--- config.mk ---
export PLATFORM = ihp-sg13g2
export DESIGN_NAME = shift_seq
export DESIGN_NICKNAME = d
export VERILOG_FILES = /design/src/rtl/shift_pkg.sv /design/src/rtl/shift_step.sv /design/src/rtl/shift_seq.sv
export SDC_FILE = /design/constraint.sdc
export NUM_CORES = 1
export LEC_CHECK = 0
export ABC_CLOCK_PERIOD_IN_PS = 1100
export BUFFER_PORTS_ARGS = -buffer_cell sg13g2_buf_2
export CAP_MARGIN = 20
export CORE_UTILIZATION = 48
export CTS_CLUSTER_DIAMETER = 80
export DETAILED_ROUTE_END_ITERATION = 6
export PLACE_DENSITY = 0.86
export SKIP_LAST_GASP = 1
export SYNTH_ARGS = -nofsm -noshare
export SYNTH_HDL_FRONTEND = slang
export SYNTH_SLANG_ARGS = --single-unit
--- constraint.sdc ---
create_clock -name CLK -period 1.1 [get_ports CLK]
set_clock_uncertainty 0.05 [all_clocks]
set_input_delay 0.055 -clock CLK [delete_from_list [all_inputs] [get_ports CLK]]
set_output_delay 0.055 -clock CLK [all_outputs]
set_load 0.01 [all_outputs]
--- src/rtl/shift_pkg.sv ---
// Shared definitions for the shift_seq block.
//   DEF_WIDTH          default data width
//   OP_SLL/OP_SRL/OP_SRA  operation encodings (2'b11 is reserved and treated as SLL)
//   state_e            sequencer states
package shift_pkg;

  localparam int unsigned DEF_WIDTH = 16;

  localparam logic [1:0] OP_SLL = 2'b00;
  localparam logic [1:0] OP_SRL = 2'b01;
  localparam logic [1:0] OP_SRA = 2'b10;

  typedef enum logic [1:0] {
    IDLE  = 2'b00,
    SHIFT = 2'b01,
    FIN   = 2'b10
  } state_e;

endpackage

--- src/rtl/shift_step.sv ---
// One-bit shift datapath.
// Build option: SHIFT_SEQ_SRA_EN -- when defined, OP_SRA fills with the sign
// bit; otherwise OP_SRA behaves exactly as OP_SRL.
// Ports:
//   value_i  WIDTH  value to shift
//   op_i     2      operation (OP_SLL / OP_SRL / OP_SRA, 2'b11 acts as SLL)
//   value_o  WIDTH  value shifted by one bit
module shift_step
  import shift_pkg::*;
#(
  parameter int unsigned WIDTH = DEF_WIDTH
) (
  input  logic [WIDTH-1:0] value_i,
  input  logic [1:0]       op_i,
  output logic [WIDTH-1:0] value_o
);

  always_comb begin
    case (op_i)
      OP_SRL: value_o = {1'b0, value_i[WIDTH-1:1]};
`ifdef SHIFT_SEQ_SRA_EN
      OP_SRA: value_o = {value_i[WIDTH-1], value_i[WIDTH-1:1]};
`else
      OP_SRA: value_o = {1'b0, value_i[WIDTH-1:1]};
`endif
      default: value_o = {value_i[WIDTH-2:0], 1'b0};
    endcase
  end

endmodule

--- src/rtl/shift_seq.sv ---
// Sequential shifter: shifts A by B[log2(WIDTH)-1:0] bit positions, one bit
// per clock, and presents the result on O with a one-cycle DONE pulse.
// Build option: SHIFT_SEQ_SRA_EN enables arithmetic right shift for OP=10.
// Ports:
//   CLK    in   rising-edge clock
//   RST_N  in   asynchronous active-low reset
//   START  in   request; A/B/OP sampled when accepted in IDLE
//   OP     in   2-bit operation (00 SLL, 01 SRL, 10 SRA, 11 as SLL)
//   A      in   value to shift
//   B      in   shift amount (only the low log2(WIDTH) bits are used)
//   READY  out  high in IDLE
//   BUSY   out  high in SHIFT
//   DONE   out  high for the single FIN cycle
//   O      out  result register, updated only on entry to FIN
module shift_seq
  import shift_pkg::*;
#(
  parameter int unsigned WIDTH = DEF_WIDTH
) (
  input  logic             CLK,
  input  logic             RST_N,
  input  logic             START,
  input  logic [1:0]       OP,
  input  logic [WIDTH-1:0] A,
  input  logic [WIDTH-1:0] B,
  output logic             READY,
  output logic             BUSY,
  output logic             DONE,
  output logic [WIDTH-1:0] O
);

  localparam int unsigned AW = $clog2(WIDTH);

  state_e           state_q, state_d;
  logic [WIDTH-1:0] work_q, work_d;
  logic [WIDTH-1:0] o_q, o_d;
  logic [AW-1:0]    cnt_q, cnt_d;
  logic [1:0]       op_q, op_d;
  logic [WIDTH-1:0] step_val;
  logic             accept;
  logic             unused_b;

  assign unused_b = ^B[WIDTH-1:AW];
  assign accept   = (state_q == IDLE) && START;

  shift_step #(.WIDTH(WIDTH)) u_step (
    .value_i (work_q),
    .op_i    (op_q),
    .value_o (step_val)
  );

  // State register
  always_ff @(posedge CLK or negedge RST_N) begin
    if (!RST_N) state_q <= IDLE;
    else        state_q <= state_d;
  end

  // Next-state logic; SHIFT leaves on the edge that takes the counter to 0
  always_comb begin
    state_d = state_q;
    case (state_q)
      IDLE:    if (START) state_d = (B[AW-1:0] == '0) ? FIN : SHIFT;
      SHIFT:   if (cnt_q == AW'(1)) state_d = FIN;
      FIN:     state_d = IDLE;
      default: state_d = IDLE;
    endcase
  end

  // Outputs
  always_comb begin
    READY = (state_q == IDLE);
    BUSY  = (state_q == SHIFT);
    DONE  = (state_q == FIN);
  end

  // Datapath next values. O captures the value work is about to hold, so the
  // result is already on O during the FIN cycle.
  always_comb begin
    work_d = work_q;
    cnt_d  = cnt_q;
    op_d   = op_q;
    o_d    = o_q;
    if (accept) begin
      work_d = A;
      cnt_d  = B[AW-1:0];
      op_d   = OP;
    end else if (state_q == SHIFT) begin
      work_d = step_val;
      cnt_d  = cnt_q - AW'(1);
    end
    if (state_d == FIN) o_d = work_d;
  end

  always_ff @(posedge CLK or negedge RST_N) begin
    if (!RST_N) begin
      work_q <= '0;
      cnt_q  <= '0;
      op_q   <= '0;
      o_q    <= '0;
    end else begin
      work_q <= work_d;
      cnt_q  <= cnt_d;
      op_q   <= op_d;
      o_q    <= o_d;
    end
  end

  assign O = o_q;

endmodule

==> results.md, run 1 <==
* Port Buffers at 43
* # Max-Cap Violations at 0
* Slowest stage cell on the critical path: dfrbpq_2
* Routed Antenna Nets at 0
* Critical Path AT at 1.09 ns
* Clk sinks at 40
* Clock Power Share at 10.3%
* Total die area at 0.0147 sq mm
* Slew Viols, Final at 0
* CTS root buffer: buf_4
* Vias in the first global route at 1673
* Peak supply drop at 15500 uV
* Core ar. at 0.00715 sq mm
* CP endpoint kind: register
* Largest fanout on the critical path at 6
* Wirelength per Cell at 25.4 microns
* Switch share at 28.8%
* Post-synthesis sequential area ratio at 54.9%
* DRC at 0
* # H-tree levels at 3
* Die W at 121 microns
* Die Span Y at 121 microns
* Yosys warnings at 1
* Clock transition at the registers of the reported paths at 0.04 ns
* Largest net degree at the start of global routing at 9
* DR WL Metal4 at 293 microns
* Total power at 5.85 mW
* Vias/cell at 6.31
* Hold Violations, Final at 0
* Number of buffers created by CTS at 9
* Initial DRC Count at 94
* Net Sw Power at 1.68 mW
* Internal Power at 4.17 mW
* Setup TNS at 0 ns
* Register area at 0.00197 sq mm
* Min Tclk post-route at 1.03 ns
* CP Cell Sequence: xnor2_1 -> buf_2 -> buf_1 -> nand3_1 -> nand4_1 -> mux2_1
* Metal2 Routed Length at 3.83 mm
* GPL Wtd Cong at 0.472
* Worst Hold Class: in2async
* Synthesized instance count at 191
* Commonest non-fill, non-tap cells in the layout: 54 x buf_2, 49 x nand3_1, 37 x dfrbpq_1
* Combinational share of power at 36.2%
* Area of the multi-input gates at 0.00141 sq mm
* Starting Density at 50.0%
* Power per cell area at 1320 mW/mm^2
* Final WS setup at 0.0662 ns
* CTS tree: built
* GR Overflow Total at 0
* Clk Latency, worst-skew pair at 0.22 ns
* Antenna diode count at 0
* Post-Route WL at 6.99 mm
* Setup violations, final at 0
* Final #Nets at 314
* Mapped Area at 0.00357 sq mm
* Fmax at 0.967 GHz
* Main synth FF type: dfrbpq_1
* Synth Net Count at 228
* Status: finished, final reports clean
* Worst setup SP type: register
* N_taps at 0
* Max-fanout violation count at 0
* Finished Cell Area at 0.00443 sq mm
* Post-DP HPWL at 5.41 mm
* Unrepaired setup endpoints after global routing: false
* Worst hold slack at 0.0269 ns
* Reg power frac at 53.5%
* WS Path Type: reg2reg
* Initial antenna violation count at 0
* Drt first pass iters at 4
* GRT Total Usage at 6.76%
* WP data required at 1.15 ns
* Slew margin rel. at 91.6%
* Clock tree buffer depth at 2
* #FFs+latches synth at 40
* Period utilization at 94.0%
* Share of layout cells above drive strength 1 at 29.1%
* Actual slew at the worst max-slew pin at 0.210 ns
* Via count at 1736
* Post-DP Area at 0.00412 sq mm
* DP Worst Slack at 0.00429 ns
* First-pass GRT wire length at 10.8 mm
* Maximum cell stage delay along the critical path at 0.20 ns
* # IOs at 56
* Synth Area per Inst at 18.7 sq um
* P_leak at 201 nW
* Area Overhead vs Synth at 23.9%
* Row Count at 22
* Synth cell types at 25
* Filler cell count at 351
* Metal3 routed WL at 2.86 mm
* Commonest non-fill, non-tap cell in the layout: buf_2
synth_stat cells (2+ instances only):
cell type	n	area share, %
nand3_1	49	12
dfrbpq_1	40	55
o21ai_1	25	6.3
mux2_1	18	9.1
nand4_1	14	4.3
buf_2	9	2.3
inv_1	6	0.91
buf_1	4	0.81
a21oi_1	3	0.76
nand2b_1	3	0.76
nor4_1	3	0.91
a21o_1	2	0.71
a22oi_1	2	0.61
nor2_1	2	0.41
state kept, by name (all words and copies together), names as in the netlist:
register and count:
state_q 2, work_q 16, O 16, op_q 2, cnt_q 4
path summary, 6_finish.rpt:
path	startpoint	end	slack, ns	cells after the start
worst max-delay path	op_q[1]$_DFFE_PN0P_	O[5]$_DFFE_PN0P_	0.07	6
worst min-delay path	RST_N	O[4]$_DFFE_PN0P_	0.03	1
worst max register to register	op_q[1]$_DFFE_PN0P_	O[5]$_DFFE_PN0P_	0.07	6
worst min register to register	O[3]$_DFFE_PN0P_	O[3]$_DFFE_PN0P_	0.27	1
max in group asynchronous	RST_N	O[13]$_DFFE_PN0P_	0.66	3
min in group CLK	A[0]	work_q[0]$_DFF_PN0_	0.03	3
metrics by stage:
step                      instances  utilization [%]
after CTS                       269             60.6
final                           275             61.9
after detailed placement        256             57.7
after global routing            275             61.9
after floorplan                 191                -
after global placement          256             57.7
kinds of logic after synthesis:
group	Yosys count	synth area share [%]
AO/OA/AOI/OAI	32	8.43
XOR/XNOR	2	0.813
buffers and inverters	23	6.55
flip-flops	40	54.9
multiplexers	18	9.14
AND/OR/NAND/NOR	76	20.2
metal layers:
| metal | global-route usage, % | vias up | share of wire [%] |
|---|---|---|---|
| Metal5 | 0 | - | 0 |
| Metal2 | 18.3 | 769 | 55 |
| Metal3 | 9.78 | 62 | 41 |
| Metal1 | - | 905 | - |
| Metal4 | 0.0323 | 0 | 4.2 |
power by group through the flow:
stage,Clock (mW),Combinational [mW],Sequential [mW]
after CTS,0.617,2.02,3.12
after detailed placement,0,1.98,3.13
after global routing,0.671,2.33,3.19
after global placement,0,1.91,3.12
after floorplan,0,1.28,3.13
final,0.602,2.12,3.13
timing repair:
action	CTS	global route
endpoints found under the setup margin	13	21
endpoints found under the hold margin	4	0
gates resized for setup	3	13
setup buffers	0	6
pin swaps	1	9
hold buffers	4	0
worst max-delay path: cells and delay by family, from the launching register on:
family | cells | cell delay, ns
buffers and inverters | 2 | 0.21
DFF | 1 | 0.20
and+or+nand+nor | 2 | 0.18
muxes | 1 | 0.15
xor gates and xnor gates | 1 | 0.13
final cells by class:
type	count	area share, %
inverters	7	0.984
flip-flops and latches	40	44.4
multi-input cells	128	31.8
clock buffers	9	2.95
repair buffers	91	19.9
(Power assumes the default switching activity.)
==> run 2: changes to the inputs <==
--- a/config.mk
+++ b/config.mk
@@ -12,7 +12,9 @@
 export CTS_CLUSTER_DIAMETER = 80
 export DETAILED_ROUTE_END_ITERATION = 6
 export PLACE_DENSITY = 0.86
+export RECOVER_POWER = 50
 export SKIP_LAST_GASP = 1
 export SYNTH_ARGS = -nofsm -noshare
 export SYNTH_HDL_FRONTEND = slang
+export SYNTH_HIERARCHICAL = 1
 export SYNTH_SLANG_ARGS = --single-unit
==> run 2 against run 1 <==
  * Critical path depth is 1 higher
  * Core utilization increased by 1.9 points
  * Largest cell class unchanged
  * The run now ends with negative setup slack unresolved
  * Sequential cell count unchanged
  * Global-route usage fell by 0.34 points
  * Highest routed layer unchanged
  * Die area up 2.2%
==> results.md, run 2 <==
* Yosys warnings at 4 (+3)
* Setup violations, final at 8 (+8)
* Clk sinks at 40 (unchanged)
* Cell taking the most area after synthesis: dfrbpq_1
* CP endpoint kind: register
* Wirelength per Cell at 24.5 microns (-3.6%)
* Drt first pass iters at 4 (unchanged)
* Placed cells at 252 (-1.6%)
* Post-DP HPWL at 5.10 mm (-5.7%)
* Synth Area per Inst at 20.0 sq um (+7.0%)
* Slew margin rel. at 89.4% (-2.2 points)
* CTS root buffer: buf_4
* P_leak at 195 nW (-3.2%)
* DRC at 0 (unchanged)
* Setup TNS at -0.149 ns (-0.149 ns)
* Port Buffers at 43 (unchanged)
* #FFs+latches synth at 40 (unchanged)
* Most frequent cell after synthesis: dfrbpq_1
* Core Util, Final at 63.8% (+1.9 points)
* Hold Violations, Final at 0 (unchanged)
* Clock transition at the registers of the reported paths at 0.04 ns (about the same)
* Finished Cell Area at 0.00461 sq mm (+4.2%)
* Synth cell types at 24 (-4.0%)
* Core ar. at 0.00722 sq mm (+1.1%)
* Post-DP Area at 0.00419 sq mm (+1.6%)
* Synthesized instance count at 184 (-3.7%)
* Status: complete, but fails checks
* Initial antenna violation count at 0 (unchanged)
* WP data required at 1.16 ns (about the same)
* Routed Antenna Nets at 0 (unchanged)
* GPL Wtd Cong at 0.504 (+7.0%)
* Row Count at 22 (unchanged)
* Commonest non-fill, non-tap cells in the layout: 54 x buf_1, 36 x dfrbpq_1, 34 x a22oi_1
* GR Overflow Total at 0 (unchanged)
* # H-tree levels at 3 (unchanged)
* Area Overhead vs Synth at 25.2%
* Violated checks: negative setup slack
* Largest net degree at the start of global routing at 9 (unchanged)
* Share of layout cells above drive strength 1 at 25.1% (-4.0 points)
* Main synth FF type: dfrbpq_1
* Post-route insts no fill at 283 (+2.9%)
* Antenna diode count at 0 (unchanged)
* Worst Hold Class: in2reg
* Clk Latency, worst-skew pair at 0.23 ns (about the same)
* GRT Total Usage at 6.42% (-0.34 points)
* Post-Route WL at 6.93 mm (-0.74%)
* Top cell type's share of synthesized area at 53.2% (-1.6 points)
* Min Tclk post-route at 1.15 ns (+0.114 ns)
* Worst setup SP type: register
* Clock tree buffer depth at 2 (unchanged)
* Final #Nets at 322 (+2.5%)
* Commonest non-fill, non-tap cell in the layout: buf_1
* Slew Viols, Final at 0 (unchanged)
* Actual slew at the worst max-slew pin at 0.265 ns (+0.0547 ns)
* Synth Net Count at 221 (-3.1%)
* Number of buffers created by CTS at 9 (unchanged)
* Mapped Area at 0.00368 sq mm (+3.0%)
* Starting Density at 51.0% (+0.95 points)
* Critical Path AT at 1.21 ns (+0.12 ns)
* Die W at 123 microns (+1.1%)
* Vias in the first global route at 1716 (+2.6%)
* Final WS setup at -0.0474 ns (-0.114 ns)
* Worst hold slack at 0.0706 ns (+0.0437 ns)
* Top cells by area, synth: dfrbpq_1 53%, mux2_1 13%, a22oi_1 10%
* CTS tree: built
* Total power at 6.40 mW (+9.4%)
* DP Worst Slack at -0.0762 ns (-0.0805 ns)
* Power per cell area at 1390 mW/mm^2 (+5.0%)
* Top cells by count, synth: 40 x dfrbpq_1, 34 x a22oi_1, 26 x mux2_1, 18 x nor2b_1, 17 x nand2_1
* Filler cell count at 371 (+5.7%)
* Largest fanout on the critical path at 4 (-2)
* First-pass GRT wire length at 10.9 mm (+0.13%)
* Vias/cell at 5.93 (-6.1%)
* Via count at 1678 (-3.3%)
* WS Path Type: reg2reg
* N_taps at 0 (unchanged)
* Period utilization at 104% (+10 points)
* Fmax at 0.872 GHz (-9.9%)
* Initial DRC Count at 120 (+28%)
* Die Span Y at 123 microns (+1.1%)
* Max-fanout violation count at 0 (unchanged)
* # IOs at 56 (unchanged)
* # Max-Cap Violations at 0 (unchanged)
* Total die area at 0.0150 sq mm (+2.2%)
* Post-synthesis sequential area ratio at 53.2% (-1.6 points)
* Peak supply drop at 14600 uV (-6.0%)
* Unrepaired setup endpoints after global routing: true
==> run 2: changes by cell type in the layout (fill, tap and decap cells not counted), sizes merged, moves of 8 or more <==
cell,previous run,this run
nand3,49,0
a22oi,2,34
mux2,18,32
nor2b,2,19
o21ai,25,4
nand2,0,17
nand4,14,0
buf,96,104
==> run 2: routing by layer <==
metal / GRT usage, % / vias up / share of wire, % / wire length [microns]
Metal1: - / 902 / - / -
Metal2: 17.8 / 725 / 56 / 3900
Metal3: 8.92 / 51 / 39 / 2730
Metal4: 0.184 / 0 / 4.4 / 308
Metal5: 0 / - / 0 / 0
==> run 2: worst max-delay path, stage by stage, from the launching register on <==
cell,delay [ns]
dfrbpq_2,0.19
xnor2_1,0.09
buf_2,0.12
buf_2,0.09
mux2_2,0.17
a22oi_1,0.10
nand2_1,0.09
mux2_1,0.13
==> run 2: report_power, final <==
part           total, mW  switching, mW  internal (mW)
clock              0.604          0.305          0.299
combinational       2.62           1.15           1.47
sequential          3.18          0.286           2.89
==> run 2: layout make-up <==
cell class / instances / area [sq um] / share of cell area (%)
multi-input cells: 126 / 1530 / 33.2
flip-flops and latches: 40 / 1970 / 42.7
inverters: 6 / 34.5 / 0.748
repair buffers: 102 / 949 / 20.6
clock buffers: 9 / 131 / 2.83
==> run 2: cell families (layout without fill, tap and decap cells) <==
group                  Yosys count  after routing  synth area share [%]
buffers and inverters           18            117                  6.11
AO/OA/AOI/OAI                   43             43                  12.4
multiplexers                    32             32                  16.1
flip-flops                      40             40                  53.2
XOR/XNOR                         1              1                 0.394
AND/OR/NAND/NOR                 50             50                  11.8
==> run 2: repair_timing <==
action                                  CTS  global route
setup buffers                             6             9
resized for setup                         2            21
pin swaps                                 2             3
endpoints found under the setup margin   17            33
hold buffers                              7             0
endpoints found under the hold margin     7             0
cloned                                    0             0
==> run 2: final timing paths <==
path / from / endpoint / slack, ns / cells past startpoint
min in group asynchronous: RST_N / O[10]$_DFFE_PN0P_ / 0.43 / 2
worst min-delay path: A[10] / work_q[10]$_DFF_PN0_ / 0.07 / 4
worst min register to register: O[6]$_DFFE_PN0P_ / O[6]$_DFFE_PN0P_ / 0.27 / 1
worst max register to register: op_q[0]$_DFFE_PN0P_ / O[1]$_DFFE_PN0P_ / -0.05 / 7
max in group asynchronous: RST_N / O[5]$_DFFE_PN0P_ / 0.20 / 4
worst max-delay path: op_q[0]$_DFFE_PN0P_ / O[1]$_DFFE_PN0P_ / -0.05 / 7
==> run 3: changes to the inputs <==
--- a/config.mk
+++ b/config.mk
@@ -8,12 +8,16 @@
 export ABC_CLOCK_PERIOD_IN_PS = 1100
 export BUFFER_PORTS_ARGS = -buffer_cell sg13g2_buf_2
 export CAP_MARGIN = 20
-export CORE_UTILIZATION = 48
+export CELL_PAD_IN_SITES_DETAIL_PLACEMENT = 0
+export CELL_PAD_IN_SITES_GLOBAL_PLACEMENT = 1
+export CORE_ASPECT_RATIO = 0.5
+export CORE_UTILIZATION = 39
 export CTS_CLUSTER_DIAMETER = 80
 export DETAILED_ROUTE_END_ITERATION = 6
-export PLACE_DENSITY = 0.86
+export PLACE_DENSITY = 0.78
 export RECOVER_POWER = 50
 export SKIP_LAST_GASP = 1
+export SLEW_MARGIN = 20
 export SYNTH_ARGS = -nofsm -noshare
 export SYNTH_HDL_FRONTEND = slang
 export SYNTH_HIERARCHICAL = 1
==> run 3 against run 2 <==
  * The run still ends with negative setup slack unresolved
  * Non-clock buffer count down 5
  * Die area up 19%
  * Sequential share of layout area up 0.050 points
  * First-iteration DRC count decreased by 25%
  * Sequential power is essentially flat
  * Final area down 0.12%
  * Final cell count fell by 1.8%
  * Worst setup slack improved by 0.0022 ns
  * Fmax is 0.19% higher
  * Register-to-register slack about the same
  * Critical path depth stayed put
==> results.md, run 3 (synthesis results as in run 2) <==
* Status: complete, but fails checks
* Violated checks: negative setup slack
* Filler cell count at 487 (+31%)
* Total die area at 0.0179 sq mm (+19%)
* Port Buffers at 43 (unchanged)
* N_taps at 0 (unchanged)
* Clock transition at the registers of the reported paths at 0.04 ns (about the same)
* # H-tree levels at 3 (unchanged)
* Worst Hold Class: in2reg
* Vias in the first global route at 1759 (+2.5%)
* CP endpoint kind: register
* CP Cell Sequence: xnor2_1 -> buf_2 -> buf_8 -> mux2_2 -> a22oi_1 -> nand2_1 -> mux2_1
* Drt first pass iters at 4 (unchanged)
* Vias/cell at 6.23 (+5.1%)
* Crit. path cell count at 7 (unchanged)
* P_leak at 293 nW (+51%)
* Reg2Reg Setup Slack at -0.05 ns (about the same)
* Start point of the critical path: op_q[1]$_DFFE_PN0P_
* Area Overhead vs Synth at 25.1%
* Routed Antenna Nets at 0 (unchanged)
* DRC at 0 (unchanged)
* Timing endpoint of the critical path: O[12]$_DFFE_PN0P_
* Slew Viols, Final at 0 (unchanged)
* Period utilization at 104% (-0.20 points)
* Post-DP HPWL at 5.18 mm (+1.7%)
* Row Count at 17 (-23%)
* Clock tree buffer depth at 2 (unchanged)
* WS Path Type: reg2reg
* Share of layout cells above drive strength 1 at 31.3% (+6.2 points)
* R2R Path End: O[12]$_DFFE_PN0P_
* First-pass GRT wire length at 10.9 mm (+0.47%)
* # IOs at 56 (unchanged)
* Starting Density at 41.9% (-9.1 points)
* # Max-Cap Violations at 0 (unchanged)
* Worst path top cell family by delay: multiplexers
* Worst r2r src: op_q[1]$_DFFE_PN0P_
* Critical Path AT at 1.21 ns (about the same)
* Maximum cell stage delay along the critical path at 0.19 ns (about the same)
* Min Tclk post-route at 1.15 ns (-0.00223 ns)
* Actual slew at the worst max-slew pin at 0.286 ns (+0.0216 ns)
* Largest fanout on the critical path at 8 (+4)
* Worst hold slack at 0.0671 ns (-0.00347 ns)
* Number of buffers created by CTS at 9 (unchanged)
* Core ar. at 0.00879 sq mm (+22%)
* Initial antenna violation count at 0 (unchanged)
* Via count at 1733 (+3.3%)
* Wirelength per Cell at 25.5 microns (+3.9%)
* Crit path buf inv count at 2 (unchanged)
* Final WS setup at -0.0451 ns (+0.00223 ns)
* Commonest non-fill, non-tap cell in the layout: buf_2
* Setup violations, final at 10 (+2)
* Slew margin rel. at 88.6% (-0.86 points)
* Die W at 172 microns (+41%)
* Unrepaired setup endpoints after global routing: true
* Clk sinks at 40 (unchanged)
* Post-DP Area at 0.00417 sq mm (-0.39%)
* CTS root buffer: buf_4
* Max-fanout violation count at 0 (unchanged)
* Power per cell area at 1400 mW/mm^2 (+0.57%)
* GRT Total Usage at 5.44% (-0.98 points)
* Clk Latency, worst-skew pair at 0.23 ns (about the same)
* Hold Violations, Final at 0 (unchanged)
* GPL Wtd Cong at 0.464 (-8.1%)
* Antenna diode count at 0 (unchanged)
* Commonest non-fill, non-tap cells in the layout: 49 x buf_2, 36 x dfrbpq_1, 35 x buf_1
* WP data required at 1.16 ns (about the same)
* Post-Route WL at 7.08 mm (+2.1%)
* Slowest stage cell on the critical path: dfrbpq_2
* Largest net degree at the start of global routing at 9 (unchanged)
* Fmax at 0.873 GHz (+0.19%)
* Die Span Y at 104 microns (-15%)
* Peak supply drop at 12200 uV (-17%)
* Final #Nets at 317 (-1.6%)
* Finished Cell Area at 0.00460 sq mm (-0.12%)
* CTS tree: built
* R2r worst-path depth at 7 (unchanged)
* Initial DRC Count at 90 (-25%)
* GR Overflow Total at 0 (unchanged)
* Worst setup SP type: register
run 3: changes by cell type in the layout (fill, tap and decap cells not counted), sizes merged:
cell,change
buf,-4
dlygate4sd3,-1
run 3: metal layers:
| layer | track usage, % | up-vias | routed length [microns] |
|---|---|---|---|
| Metal5 | 0 | - | 0 |
| Metal4 | 0 | 0 | 124 |
| Metal3 | 9.35 | 34 | 3180 |
| Metal2 | 12.7 | 813 | 3770 |
| Metal1 | - | 886 | - |
run 3: worst min-delay path by stage:
| stage | startpoint | end | cells after the start |
|---|---|---|---|
| after floorplan | RST_N | O[0]$_DFFE_PN0P_ | 0 |
| after global placement | B[1] | cnt_q[1]$_DFFE_PN0P_ | 3 |
| after detailed placement | OP[1] | op_q[1]$_DFFE_PN0P_ | 2 |
| after CTS | RST_N | O[1]$_DFFE_PN0P_ | 1 |
| after global routing | A[10] | work_q[10]$_DFF_PN0_ | 4 |
| final | B[0] | state_q[0]$_DFF_PN0_ | 4 |
run 3: worst min-delay path: stages:
cell      delay [ns]
buf_2           0.06
nor4_2          0.04
nand2b_1        0.08
o21ai_1         0.05
run 3: final cells by class:
cell class,instances,area [sq um],area share (%)
flip-flops and latches,40,1970,42.7
multi-input cells,126,1540,33.4
inverters,6,36.3,0.788
clock buffers,9,131,2.84
repair buffers,97,934,20.3
run 3: per-stage QoR:
step / power (mW) / cells / util, % / setup TNS (ns) / worst slack (ns)
6_report: 6.43 / 278 / 52.4 / -0.215 / -0.0451
5_1_grt: 6.80 / 278 / 52.4 / -1.28 / -0.125
4_1_cts: 6.13 / 262 / 50.4 / -0.211 / -0.0277
3_5_place_dp: 5.45 / 245 / 47.5 / -0.250 / -0.0370
3_3_place_gp: 5.40 / 245 / 47.5 / -0.0473 / -0.0164
2_1_floorplan: 4.84 / 184 / - / -1.01 / -0.107
run 3: timing repair:
action | in CTS | in global routing
hold endpoints to repair | 6 | 0
gates resized for setup | 3 | 18
pin swaps | 2 | 6
setup buffers | 2 | 16
hold buffers | 6 | 0
endpoints found under the setup margin | 17 | 20
gates cloned | 0 | 0
run 3: power by group:
group / internal (mW) / total (mW) / switching, mW
Sequential: 2.89 / 3.19 / 0.298
Combinational: 1.49 / 2.63 / 1.14
Clock: 0.299 / 0.608 / 0.309
Total: 4.68 / 6.43 / 1.75
